==> config.mk <==
export PLATFORM = ihp-sg13g2
export DESIGN_NAME = mem_arbiter
export DESIGN_NICKNAME = d
export VERILOG_FILES = /design/src/rtl/mem_pkg.sv /design/src/rtl/rr_arb2.sv /design/src/rtl/mem_arbiter.sv
export SDC_FILE = /design/constraint.sdc
export NUM_CORES = 1
export LEC_CHECK = 0
export ABC_AREA = 0
export BUFFER_PORTS_ARGS = -buffer_cell sg13g2_buf_2
export CAP_MARGIN = 20
export CORE_MARGIN = 20
export CORE_UTILIZATION = 44
export DETAILED_ROUTE_END_ITERATION = 10
export PLACE_DENSITY = 0.78
export SYNTH_ARGS = -nofsm -noshare
export SYNTH_HDL_FRONTEND = slang
export SYNTH_HIERARCHICAL = 1
export SYNTH_SLANG_ARGS = --single-unit
==> constraint.sdc <==
create_clock -name clk -period 1.3 [get_ports clk]
set_input_delay 0.325 -clock clk [delete_from_list [all_inputs] [get_ports clk]]
set_output_delay 0.325 -clock clk [all_outputs]
set_load 0.02 [all_outputs]
==> src/rtl/mem_pkg.sv <==
// Shared definitions for the two-port memory arbiter: memory operation codes,
// the transaction sequencer state encoding and default bus widths.
package mem_pkg;

    localparam int DEFAULT_ADDR_W = 8;
    localparam int DEFAULT_DATA_W = 8;

    localparam logic MEM_READ  = 1'b0;
    localparam logic MEM_WRITE = 1'b1;

    typedef enum logic [1:0] {
        IDLE = 2'd0,
        WAIT = 2'd1,
        DONE = 2'd2
    } state_t;

endpackage

==> src/rtl/rr_arb2.sv <==
// Two-way round-robin picker. When both ports ask at once, the port that did
// not win last time gets the grant, so neither requester can starve the other.
module rr_arb2 (
    input  logic req0,
    input  logic req1,
    input  logic last_grant,
    output logic valid,
    output logic winner
);

    // A lone requester always wins; a tie goes to the port opposite last_grant.
    always_comb begin
        valid  = req0 | req1;
        winner = 1'b0;
        if (req0 && req1) begin
            winner = ~last_grant;
        end else if (req1) begin
            winner = 1'b1;
        end
    end

endmodule

==> src/rtl/mem_arbiter.sv <==
// Shares one memory port between requester 0 (cpu) and requester 1 (loader /
// debug). Each access is sequenced as: grant and drive the memory bus, wait
// MEM_LATENCY edges, capture read data and pulse the requester's ack, then
// spend one cycle in DONE so the requester can drop its request.
module mem_arbiter
    import mem_pkg::*;
#(
    parameter int ADDR_W      = DEFAULT_ADDR_W,
    parameter int DATA_W      = DEFAULT_DATA_W,
    parameter int MEM_LATENCY = 1
) (
    input  logic              clk,
    input  logic              reset,
    input  logic              req0,
    input  logic              req1,
    input  logic              we0,
    input  logic              we1,
    input  logic [ADDR_W-1:0] addr0,
    input  logic [ADDR_W-1:0] addr1,
    input  logic [DATA_W-1:0] wdata0,
    input  logic [DATA_W-1:0] wdata1,
    output logic              ack0,
    output logic              ack1,
    output logic [DATA_W-1:0] rdata0,
    output logic [DATA_W-1:0] rdata1,
    input  logic [DATA_W-1:0] from_memory,
    output logic              memory_operation,
    output logic [ADDR_W-1:0] memory_address,
    output logic [DATA_W-1:0] to_memory
);

    localparam int              CNT_W    = $clog2(MEM_LATENCY + 1);
    localparam logic [CNT_W-1:0] CNT_LOAD = CNT_W'(MEM_LATENCY);
    localparam logic [CNT_W-1:0] CNT_LAST = CNT_W'(1);

    state_t           state;
    logic             grant;
    logic             last_grant;
    logic [CNT_W-1:0] cnt;
    logic             arb_valid;
    logic             arb_winner;

    rr_arb2 u_rr_arb2 (
        .req0       (req0),
        .req1       (req1),
        .last_grant (last_grant),
        .valid      (arb_valid),
        .winner     (arb_winner)
    );

    // Transaction sequencer: the request inputs are only looked at in IDLE, so
    // anything the requesters do mid-access cannot disturb the one in flight.
    always_ff @(posedge clk or posedge reset) begin
        if (reset) begin
            state            <= IDLE;
            grant            <= 1'b0;
            last_grant       <= 1'b1;
            cnt              <= '0;
            ack0             <= 1'b0;
            ack1             <= 1'b0;
            rdata0           <= '0;
            rdata1           <= '0;
            memory_operation <= MEM_READ;
            memory_address   <= '0;
            to_memory        <= '0;
        end else begin
            case (state)
                IDLE: begin
                    if (arb_valid) begin
                        grant      <= arb_winner;
                        last_grant <= arb_winner;
                        cnt        <= CNT_LOAD;
                        state      <= WAIT;
                        if (arb_winner) begin
                            memory_address   <= addr1;
                            memory_operation <= we1;
                            to_memory        <= wdata1;
                        end else begin
                            memory_address   <= addr0;
                            memory_operation <= we0;
                            to_memory        <= wdata0;
                        end
                    end
                end
                WAIT: begin
                    cnt <= cnt - 1'b1;
                    if (cnt == CNT_LAST) begin
                        if (memory_operation == MEM_READ) begin
                            if (grant) begin
                                rdata1 <= from_memory;
                            end else begin
                                rdata0 <= from_memory;
                            end
                        end
                        if (grant) begin
                            ack1 <= 1'b1;
                        end else begin
                            ack0 <= 1'b1;
                        end
                        memory_operation <= MEM_READ;
                        state            <= DONE;
                    end
                end
                DONE: begin
                    ack0  <= 1'b0;
                    ack1  <= 1'b0;
                    state <= IDLE;
                end
                default: begin
                    state <= IDLE;
                end
            endcase
        end
    end

endmodule

# [After elaboration in Yosys (flattened, before gate mapping)]
# Index checks and enable logic that the tools add are counted.
[op_classes] n_mux=19 reduce_logical=12 add_sub_neg=1 eq_ne=6 bitwise_logic=4
[ops] cell="two-way mux 8 bit" n=2
[ops] cell="two-way mux 1 bit" n=10
[ops] cell="AND reduction 3 bit" n=3
[ops] cell="!= test 2 bit (second input constant)" n=4
[ops] cell="case mux 1 bit (2 select lines)" n=4
[ops] cell="AND reduction 4 bit" n=2
[ops] cell="AND reduction 2 bit" n=3
[ops] cell="two-way mux 2 bit" n=2
[ops] cell="case mux 2 bit (2 select lines)" n=1
[ops] cell="nonzero test 2 bit" n=2
[ops] cell="inverter 1 bit" n=3
[ops] cell="equality test 2 x 1 -> 1 bit (second input constant)" n=1
[ops] cell="equality test 2 bit (second input constant)" n=1
[ops] cell="logical NOT 2 bit" n=1
[ops] cell="logical AND 1 bit" n=1
[ops] cell="OR 1 bit" n=1
[ops] cell="subtractor 1 bit (second input constant)" n=1
[word_totals] input_bits=46 ff_bits=40 wordCells=53

# [Longest topological paths before layout]
# Gate-level depths: netlist of run 1.
[logic_depth] word_depth=5 ltp_mapped=6 ltp_nobuf=4

# [Modules after synthesis]
# The synthesis of run 1 kept the hierarchy.
[by_module_without_submodules] module="mem_arbiter" n_inst=1 cells_each=122 area_per_inst_um2=3162.5 seq_area_each_um2=1959.6
[by_module_without_submodules] module="rr_arb2" n_inst=1 cells_each=3 area_per_inst_um2=23.6 seq_area_each_um2=0.0

# [Worst setup path before layout of run 1]
# OpenSTA, ideal clock, no wires.
[synth_timing] path_type="input-to-reg" startpoint="input port req1" endpoint="register memory_address[0]" arrival_ns=1.064 setup_ns=0.122 stages=6 setup_slack_ns=0.114 n_path_buf=2 cell_sequence="inv_1 a21oi_1 buf_2 buf_1 mux2_1 mux2_1"
[synth_via] elab_chain_cells=3 word_cells_on_any_way=6 classes_between="mux: 3; bitwise: 1; reduce/logical: 2"
[synth_rtl] item="from (decl)" line_no="mem_arbiter.sv:15" text="input logic req1,"
[synth_rtl] item="two-way mux 1 bit or logical AND 1 bit (tied branches)" line_no="rr_arb2.sv:17, rr_arb2.sv:15"
[synth_rtl] item="two-way mux 1 bit *" line_no="rr_arb2.sv:15" text="if (req0 && req1) begin"
[synth_rtl] item="net arb_winner" line_no="mem_arbiter.sv:41" text="logic arb_winner;"
[synth_rtl] item="two-way mux 8 bit *" line_no="mem_arbiter.sv:74" text="if (arb_winner) begin"
[synth_rtl] item="to (signal assigned)" line_no="mem_arbiter.sv:75" text="memory_address <= addr1;"
[synth_rtl] item="to (signal assigned)" line_no="mem_arbiter.sv:79" text="memory_address <= addr0;"
[synth_rtl] item="to (decl)" line_no="mem_arbiter.sv:28" text="output logic [ADDR_W-1:0] memory_address,"
# The timed path passes the listed nets; every way through them passes the cells marked *.
# A chain may end at the register's enable or synchronous reset.

# [Worst setup path in the final report of run 1]
[layout_timing] startpoint="register last_grant" endpoint="register to_memory[0]"
[layout_via] elab_chain_cells=3
[layout_rtl] item="from (decl)" line_no="mem_arbiter.sv:38" text="logic last_grant;"
[layout_rtl] item="from (signal assigned)" line_no="mem_arbiter.sv:71" text="last_grant <= arb_winner;"
[layout_rtl] item="inverter 1 bit" line_no="rr_arb2.sv:16" text="winner = ~last_grant;"
[layout_rtl] item="two-way mux 1 bit" line_no="rr_arb2.sv:15"
[layout_rtl] item="net arb_winner" line_no="mem_arbiter.sv:41"
[layout_rtl] item="two-way mux 8 bit" line_no="mem_arbiter.sv:74"
[layout_rtl] item="to (signal assigned)" line_no="mem_arbiter.sv:77" text="to_memory <= wdata1;"
[layout_rtl] item="to (signal assigned)" line_no="mem_arbiter.sv:81" text="to_memory <= wdata0;"
[layout_rtl] item="to (decl)" line_no="mem_arbiter.sv:29" text="output logic [DATA_W-1:0] to_memory"
# The timed path passes the listed nets, and every way through them passes these cells.

==> results of run 1 <==
routing by layer:
layer   up-vias  track usage [%]  wire length [um]
Metal1      678                -                 -
Metal2      555             14.1              3480
Metal3       12             10.2              3100
Metal4        0                0                49
Metal5        -                0                 0
metrics by stage:
step	utilization (%)	area [um^2]	cells	hold slack [ps]	setup slack (ps)
global placement	60.3	4040	220	287	91.3
finish	62.2	4170	229	302	241
detailed placement	60.3	4040	220	295	59.3
floorplan	-	3190	125	275	70.7
CTS	62.2	4170	229	297	230
global route	62.2	4170	229	286	183
state kept, by name, indices dropped and copies added, names as in the netlist, 2 cells and up:
signal,count
to_memory,8
state,2
memory_address,8
rdata0,8
rdata1,8
worst max-delay path: cells and delay by family, from the launching register on:
kind	cells	cell delay [ps]
muxes	2	310
AOI/OAI and AO/OA	1	230
buffers and inverters	2	210
DFF	1	190
Yosys cell counts, drive strengths merged:
library cell,n
a21oi,2
and2,1
buf,4
dfrbpq,40
inv,9
mux2,53
nand2,3
nand2b,1
nand3b,1
nor2,2
nor3,3
o21ai,5
or2,1
logic make-up (layout without fill, tap and decap cells):
| logic type | count (synthesis) | count (layout) | share of synthesized area (%) |
|---|---|---|---|
| multiplexers | 53 | 53 | 30.2 |
| flip-flops | 40 | 40 | 61.5 |
| buffers and inverters | 13 | 117 | 2.62 |
| AND/OR/NAND/NOR | 12 | 12 | 3.70 |
| AO/OA/AOI/OAI | 7 | 7 | 1.99 |
worst max path at each step:
stage	from	end	slack [ps]	cells past startpoint
5_1_grt	last_grant$_DFFE_PP1P_	to_memory[0]$_DFFE_PP0P_	180	5
4_1_cts	last_grant$_DFFE_PP1P_	to_memory[0]$_DFFE_PP0P_	230	5
3_5_place_dp	req1	to_memory[0]$_DFFE_PP0P_	60	6
2_1_floorplan	reset	ack0$_DFFE_PP0P_	70	1
3_3_place_gp	req0	memory_address[6]$_DFFE_PP0P_	90	7
6_report	last_grant$_DFFE_PP1P_	to_memory[0]$_DFFE_PP0P_	240	5
power by group:
group	switching (mW)	internal [mW]
Sequential	0.236	2.51
Combinational	0.765	0.876
Clock	0.248	0.253
layout by cell type, fill, tap and decap left out, drive strengths merged:
master,synthesis,final
inv,9,9
nor3,3,3
nand2b,1,1
nor2,2,2
a21oi,2,2
buf,4,108
nand2,3,3
and2,1,1
dfrbpq,40,40
o21ai,5,5
or2,1,1
mux2,53,53
nand3b,1,1
final cells by class:
type | count | area [um^2] | share of cell area (%)
clock buffer | 9 | 131 | 3.13
timing repair buffer | 99 | 891 | 21.3
multi-input combinational | 72 | 1140 | 27.4
sequential | 40 | 1960 | 47.0
inverter | 9 | 49.0 | 1.17
==> summary.txt, run 1 <==
Yosys top cell area share -> 61.5%
fmax -> 945 MHz
slowest stage delay, CP -> 230 ps
Yosys Warn Count -> 4
worst hold start -> ack1$_DFFE_PP0P_
Tap Cells -> 0
RSZ-0062 raised after global routing -> false
hold-critical path endpoint -> ack1$_DFFE_PP0P_
Startpoint Class -> register
Top cell by count, worst path -> mux2_1
DR vias -> 1245
CTS tree -> done
Initial Util -> 47.5%
crit path time final -> 1060 ps
number of setup violations in the final report -> 0
final net count -> 277
Avg Vias per Cell -> 5.44
Worst R2R Start -> last_grant$_DFFE_PP1P_
# H-tree levels -> 3
synthesized area per cell -> 25.5 um^2
FILL cells -> 335
largest cells by area after synthesis -> dfrbpq_1 62%, mux2_1 30%, inv_1 1.5%
P_leak -> 188 nW
# DRC -> 0
drt first pass iters -> 3
# clock sinks -> 40
die area -> 0.0156 mm^2
Skew-Pair Late Insertion Delay -> 220 ps
Routed Antenna Nets -> 0
Final Skew -> 4.68 ps
Post-CTS Resized -> 0
post-CTS setup buffer count -> 0
chip height -> 125 um
Detailed Route WL -> 6630 um
antenna fix cells -> 0
Final Hold Fails -> 0
root buffer cell -> buf_4
clock-pin slew on the worst setup and hold paths -> 40 ps
first-pass GRT wire length -> 10100 um
# hold bufs at CTS -> 0
Syn Inst Count -> 125
share of post-route cells with drive strength above 1 -> 42.8%
Cell Pwr Density -> 1170 mW/mm^2
vias in the first global route -> 1438
crit share post-route -> 81.4%
post-synth cell types -> 15
initial DRC count -> 30
r2r worst-path depth -> 5
GPL Wtd Cong -> 0.603
Overflow after GRT -> 0
endpoint class of the critical path -> register
cell taking the most area after synthesis -> dfrbpq_1
Die X -> 125 um
r2r endpoint -> to_memory[0]$_DFFE_PP0P_
Rel. slew slack -> 89.3%
Arr. time, crit path -> 1160 ps
Placement Rows -> 21
Worst Path Required -> 1400 ps
Least-Margin Pin Slew -> 269 ps
Final HPWL DP -> 5620 um
max-slew violations -> 0
reg-to-reg slack, setup -> 240 ps
Worst Setup Path Type -> register to register
synthesized area -> 0.00319 mm^2
IO Pins -> 81
VDD IR max -> 12.9 mV
CP max FO -> 6
initial antenna violation count -> 0
core area -> 0.00671 mm^2
slowest CP cell -> a21oi_1
Hold WC Path Type -> register to register
clock buffer count from CTS -> 9
P&R area growth vs syn -> 31.0%
sequential fraction of the synthesis area -> 61.5%
#FFs+latches synth -> 40
status -> complete, no violations
Syn Nets -> 171
cells along the critical path -> inv_1 > a21oi_1 > buf_1 > mux2_1 > mux2_1
Tot Pwr -> 4.88 mW
pins over their fanout limit -> 0
largest net degree at the start of global routing -> 9
Total GRT Usage -> 5.96%
Clock Tree Buf Depth -> 2
Max Cap Viol -> 0
WL/cell -> 28.9 um
Min-Delay Path Depth -> 2
setup TNS -> 0 ps
Port Buffer Count -> 80
Note: power is estimated with default switching activity, not from simulation.
==> run 2, diff against run 1 <==
--- a/config.mk
+++ b/config.mk
@@ -5,13 +5,13 @@
 export SDC_FILE = /design/constraint.sdc
 export NUM_CORES = 1
 export LEC_CHECK = 0
-export ABC_AREA = 0
+export ABC_AREA = 1
 export BUFFER_PORTS_ARGS = -buffer_cell sg13g2_buf_2
 export CAP_MARGIN = 20
 export CORE_MARGIN = 20
-export CORE_UTILIZATION = 44
+export CORE_UTILIZATION = 45
 export DETAILED_ROUTE_END_ITERATION = 10
-export PLACE_DENSITY = 0.78
+export PLACE_DENSITY = 0.75
 export SYNTH_ARGS = -nofsm -noshare
 export SYNTH_HDL_FRONTEND = slang
 export SYNTH_HIERARCHICAL = 1
==> constraint.sdc (replaced) <==
create_clock -name clk -period 1 [get_ports clk]
set_input_delay 0.25 -clock clk [delete_from_list [all_inputs] [get_ports clk]]
set_output_delay 0.25 -clock clk [all_outputs]
set_load 0.02 [all_outputs]
==> run 2 against run 1 <==
Clock skew is essentially flat. Wire length grew 10%. Register-to-register slack lost 150 ps. Sequential share of layout area shrank 2.2 points. Cell count grew 36%. Worst hold slack lost 95 ps. Largest power group unchanged. Power grew 28%. Largest cell class unchanged. Clock power grew 33%. Synthesized cell count grew 62%. Utilization shrank 0.93 points. Clock-buffer cell count is the same. Non-clock buffer count grew 14.
==> summary.txt, run 2 <==
CTS tree -> done
Final Hold Fails -> 0 (unchanged)
RSZ-0062 raised after global routing -> false
Detailed Route WL -> 7320 um (+10%)
VDD IR max -> 13.3 mV (+3.5%)
logic gate share of total power -> 33.7% (about the same)
fmax -> 1100 MHz (+17%)
GPL Wtd Cong -> 0.501 (-17%)
DR vias -> 1620 (+30%)
reg-to-reg slack, setup -> 90 ps (-150 ps)
number of setup violations in the final report -> 0 (unchanged)
clock-pin slew on the worst setup and hold paths -> 40 ps (about the same)
synthesized area -> 0.00335 mm^2 (+5.2%)
first-pass GRT wire length -> 11100 um (+9.8%)
Total GRT Usage -> 6.51% (+0.55 points)
Avg Vias per Cell -> 5.19 (-4.5%)
crit path time final -> 906 ps (-153 ps)
Worst Setup Path Type -> register to register
Worst R2R Start -> state[1]$_DFFE_PP0P_
Overflow after GRT -> 0 (unchanged)
Hold WC Path Type -> input port to register
#FFs+latches synth -> 40 (unchanged)
Worst Path Required -> 1100 ps (-300 ps)
Tot Pwr -> 6.26 mW (+28%)
root buffer cell -> buf_4
largest cells by area after synthesis -> dfrbpq_1 58%, nand2_1 12%, o21ai_1 6.2%
initial antenna violation count -> 0 (unchanged)
Min-Delay Path Depth -> 3 (+1)
antenna fix cells -> 0 (unchanged)
Routed Antenna Nets -> 0 (unchanged)
Yosys Warn Count -> 4 (unchanged)
chip height -> 126 um (+0.96%)
Startpoint Class -> register
Arr. time, crit path -> 1000 ps (-160 ps)
Syn Inst Count -> 202 (+62%)
# H-tree levels -> 3 (unchanged)
cell taking the most area after synthesis -> dfrbpq_1
CP max FO -> 8 (+2)
crit share post-route -> 90.6% (+9.1 points)
# DRC -> 0 (unchanged)
clock buffer count from CTS -> 9 (unchanged)
post-CTS setup buffer count -> 0 (unchanged)
Final HPWL DP -> 6050 um (+7.7%)
Main synth FF type -> dfrbpq_1
top cells by count, synth -> 54 x nand2_1, 40 x dfrbpq_1, 23 x o21ai_1, 21 x nand3_1, 17 x a21oi_1
worst hold start -> from_memory[7]
P&R area growth vs syn -> 30.7%
clock power share -> 10.6% (+0.3 points)
max-slew violations -> 0 (unchanged)
r2r endpoint -> rdata0[4]$_DFFE_PP0P_
initial DRC count -> 46 (+53%)
placed cell count -> 303 (+38%)
Skew-Pair Late Insertion Delay -> 220 ps (about the same)
Final Skew -> 4.34 ps (-0.344 ps)
largest net degree at the start of global routing -> 9 (unchanged)
Tap Cells -> 0 (unchanged)
pins over their fanout limit -> 0 (unchanged)
sequential fraction of design power -> 55.7% (-0.4 points)
most frequent cells in the layout -> 85 x buf_2, 54 x nand2_1, 40 x dfrbpq_1
share of post-route cells with drive strength above 1 -> 34.3% (-8.5 points)
most common cell after layout, fill and taps aside -> buf_2
Clock Tree Buf Depth -> 2 (unchanged)
Max Cap Viol -> 0 (unchanged)
Die X -> 126 um (+0.96%)
endpoint class of the critical path -> register
die area -> 0.0160 mm^2 (+1.9%)
core area -> 0.00715 mm^2 (+6.5%)
# hold bufs at CTS -> 0 (unchanged)
P_leak -> 198 nW (+5.0%)
synthesized area per cell -> 16.6 um^2 (-35%)
fin util -> 61.3% (-0.93 points)
setup ws final -> 94.4 ps (-147 ps)
Least-Margin Pin Slew -> 226 ps (-43.2 ps)
Placement Rows -> 22 (+4.8%)
Rel. slew slack -> 91.0% (+1.7 points)
sequential fraction of the synthesis area -> 58.5% (-3.0 points)
Port Buffer Count -> 80 (unchanged)
Sw Pwr -> 1.85 mW (+48%)
IO Pins -> 81 (unchanged)
Yosys top cell area share -> 58.5% (-3.0 points)
post-synth cell types -> 18 (+3)
Syn Nets -> 248 (+45%)
hold-critical path endpoint -> rdata1[7]$_DFFE_PP0P_
drt first pass iters -> 4 (+1)
Cell Pwr Density -> 1430 mW/mm^2 (+22%)
Post-CTS Resized -> 0 (unchanged)
WL/cell -> 23.5 um (-19%)
post-place setup slack -> -5.64 ps (-64.9 ps)
# clock sinks -> 40 (unchanged)
non-filler cells, final -> 312 (+36%)
vias in the first global route -> 1701 (+18%)
r2r worst-path depth -> 5 (unchanged)
status -> complete, no violations
Sw Share -> 29.6% (+4.0 points)
Initial Util -> 46.9% (-0.61 points)
internal power -> 4.40 mW (+21%)
final net count -> 360 (+30%)
count leader, synth -> nand2_1
[run 2: cell types whose count changed after synthesis, moves of 3 or more]
cell	delta
mux2_1	-53
nand2_1	+51
nand3_1	+21
o21ai_1	+18
a21oi_1	+15
nor2b_1	+15
buf_4	+5
buf_2	+3
[run 2: routing by layer]
metal | global-route usage [%] | up-vias | wire, um | part of all wire, %
Metal1 | - | 917 | - | -
Metal2 | 18.7 | 682 | 4510 | 62
Metal3 | 8.71 | 19 | 2730 | 37
Metal4 | 0 | 2 | 82 | 1.1
Metal5 | 0 | - | 6 | 0.082
[run 2: area by class of cell]
| class | instances | area [um^2] |
|---|---|---|
| clock buffers | 9 | 131 |
| multi-input cells | 138 | 1180 |
| fillers | 397 | 2770 |
| inverters | 12 | 79.8 |
| repair buffers | 113 | 1030 |
| flip-flops and latches | 40 | 1960 |
[run 2: power by group through the flow]
| stage | clock network (mW) | logic, mW | registers [mW] |
|---|---|---|---|
| 3_3_place_gp | 0 | 2.09 | 3.50 |
| 5_1_grt | 0.751 | 2.32 | 3.54 |
| 3_5_place_dp | 0 | 2.13 | 3.51 |
| 4_1_cts | 0.691 | 2.14 | 3.49 |
| 6_report | 0.665 | 2.11 | 3.48 |
| 2_1_floorplan | 0 | 0.897 | 3.83 |
[run 2: cell families after synthesis]
kind of cell           count (synthesis)  share of synthesized area [%]
AND/OR/NAND/NOR                       97                           23.9
AO/OA/AOI/OAI                         41                           11.3
flip-flops                            40                           58.5
buffers and inverters                 24                           6.33
[run 2: worst max-delay path by stage]
stage,startpoint,end,slack (ps),depth (start not counted)
after global routing,state[0]$_DFFE_PP0P_,rdata1[5]$_DFFE_PP0P_,30,6
after floorplan,req1,memory_address[0]$_DFFE_PP0P_,200,7
final,state[1]$_DFFE_PP0P_,rdata0[4]$_DFFE_PP0P_,90,5
after detailed placement,req0,to_memory[6]$_DFFE_PP0P_,-6,6
after global placement,req1,to_memory[0]$_DFFE_PP0P_,30,8
after CTS,state[0]$_DFFE_PP0P_,rdata0[4]$_DFFE_PP0P_,80,6
[run 2: worst max-delay path, cell delays in order, from the launching register on]
cell and delay, ps:
dfrbpq_1 230, inv_4 50, nand3_1 130, nor2b_2 190, nand3_1 110, nand2_1 70
[run 2: per-stage QoR]
step | hold WS [ps] | TNS (ps) | cell area [um^2]
global placement | 276 | 0 | 4250
floorplan | 282 | 0 | 3350
CTS | 199 | 0 | 4380
finish | 207 | 0 | 4380
detailed placement | 278 | -5.64 | 4250
global route | 188 | 0 | 4380
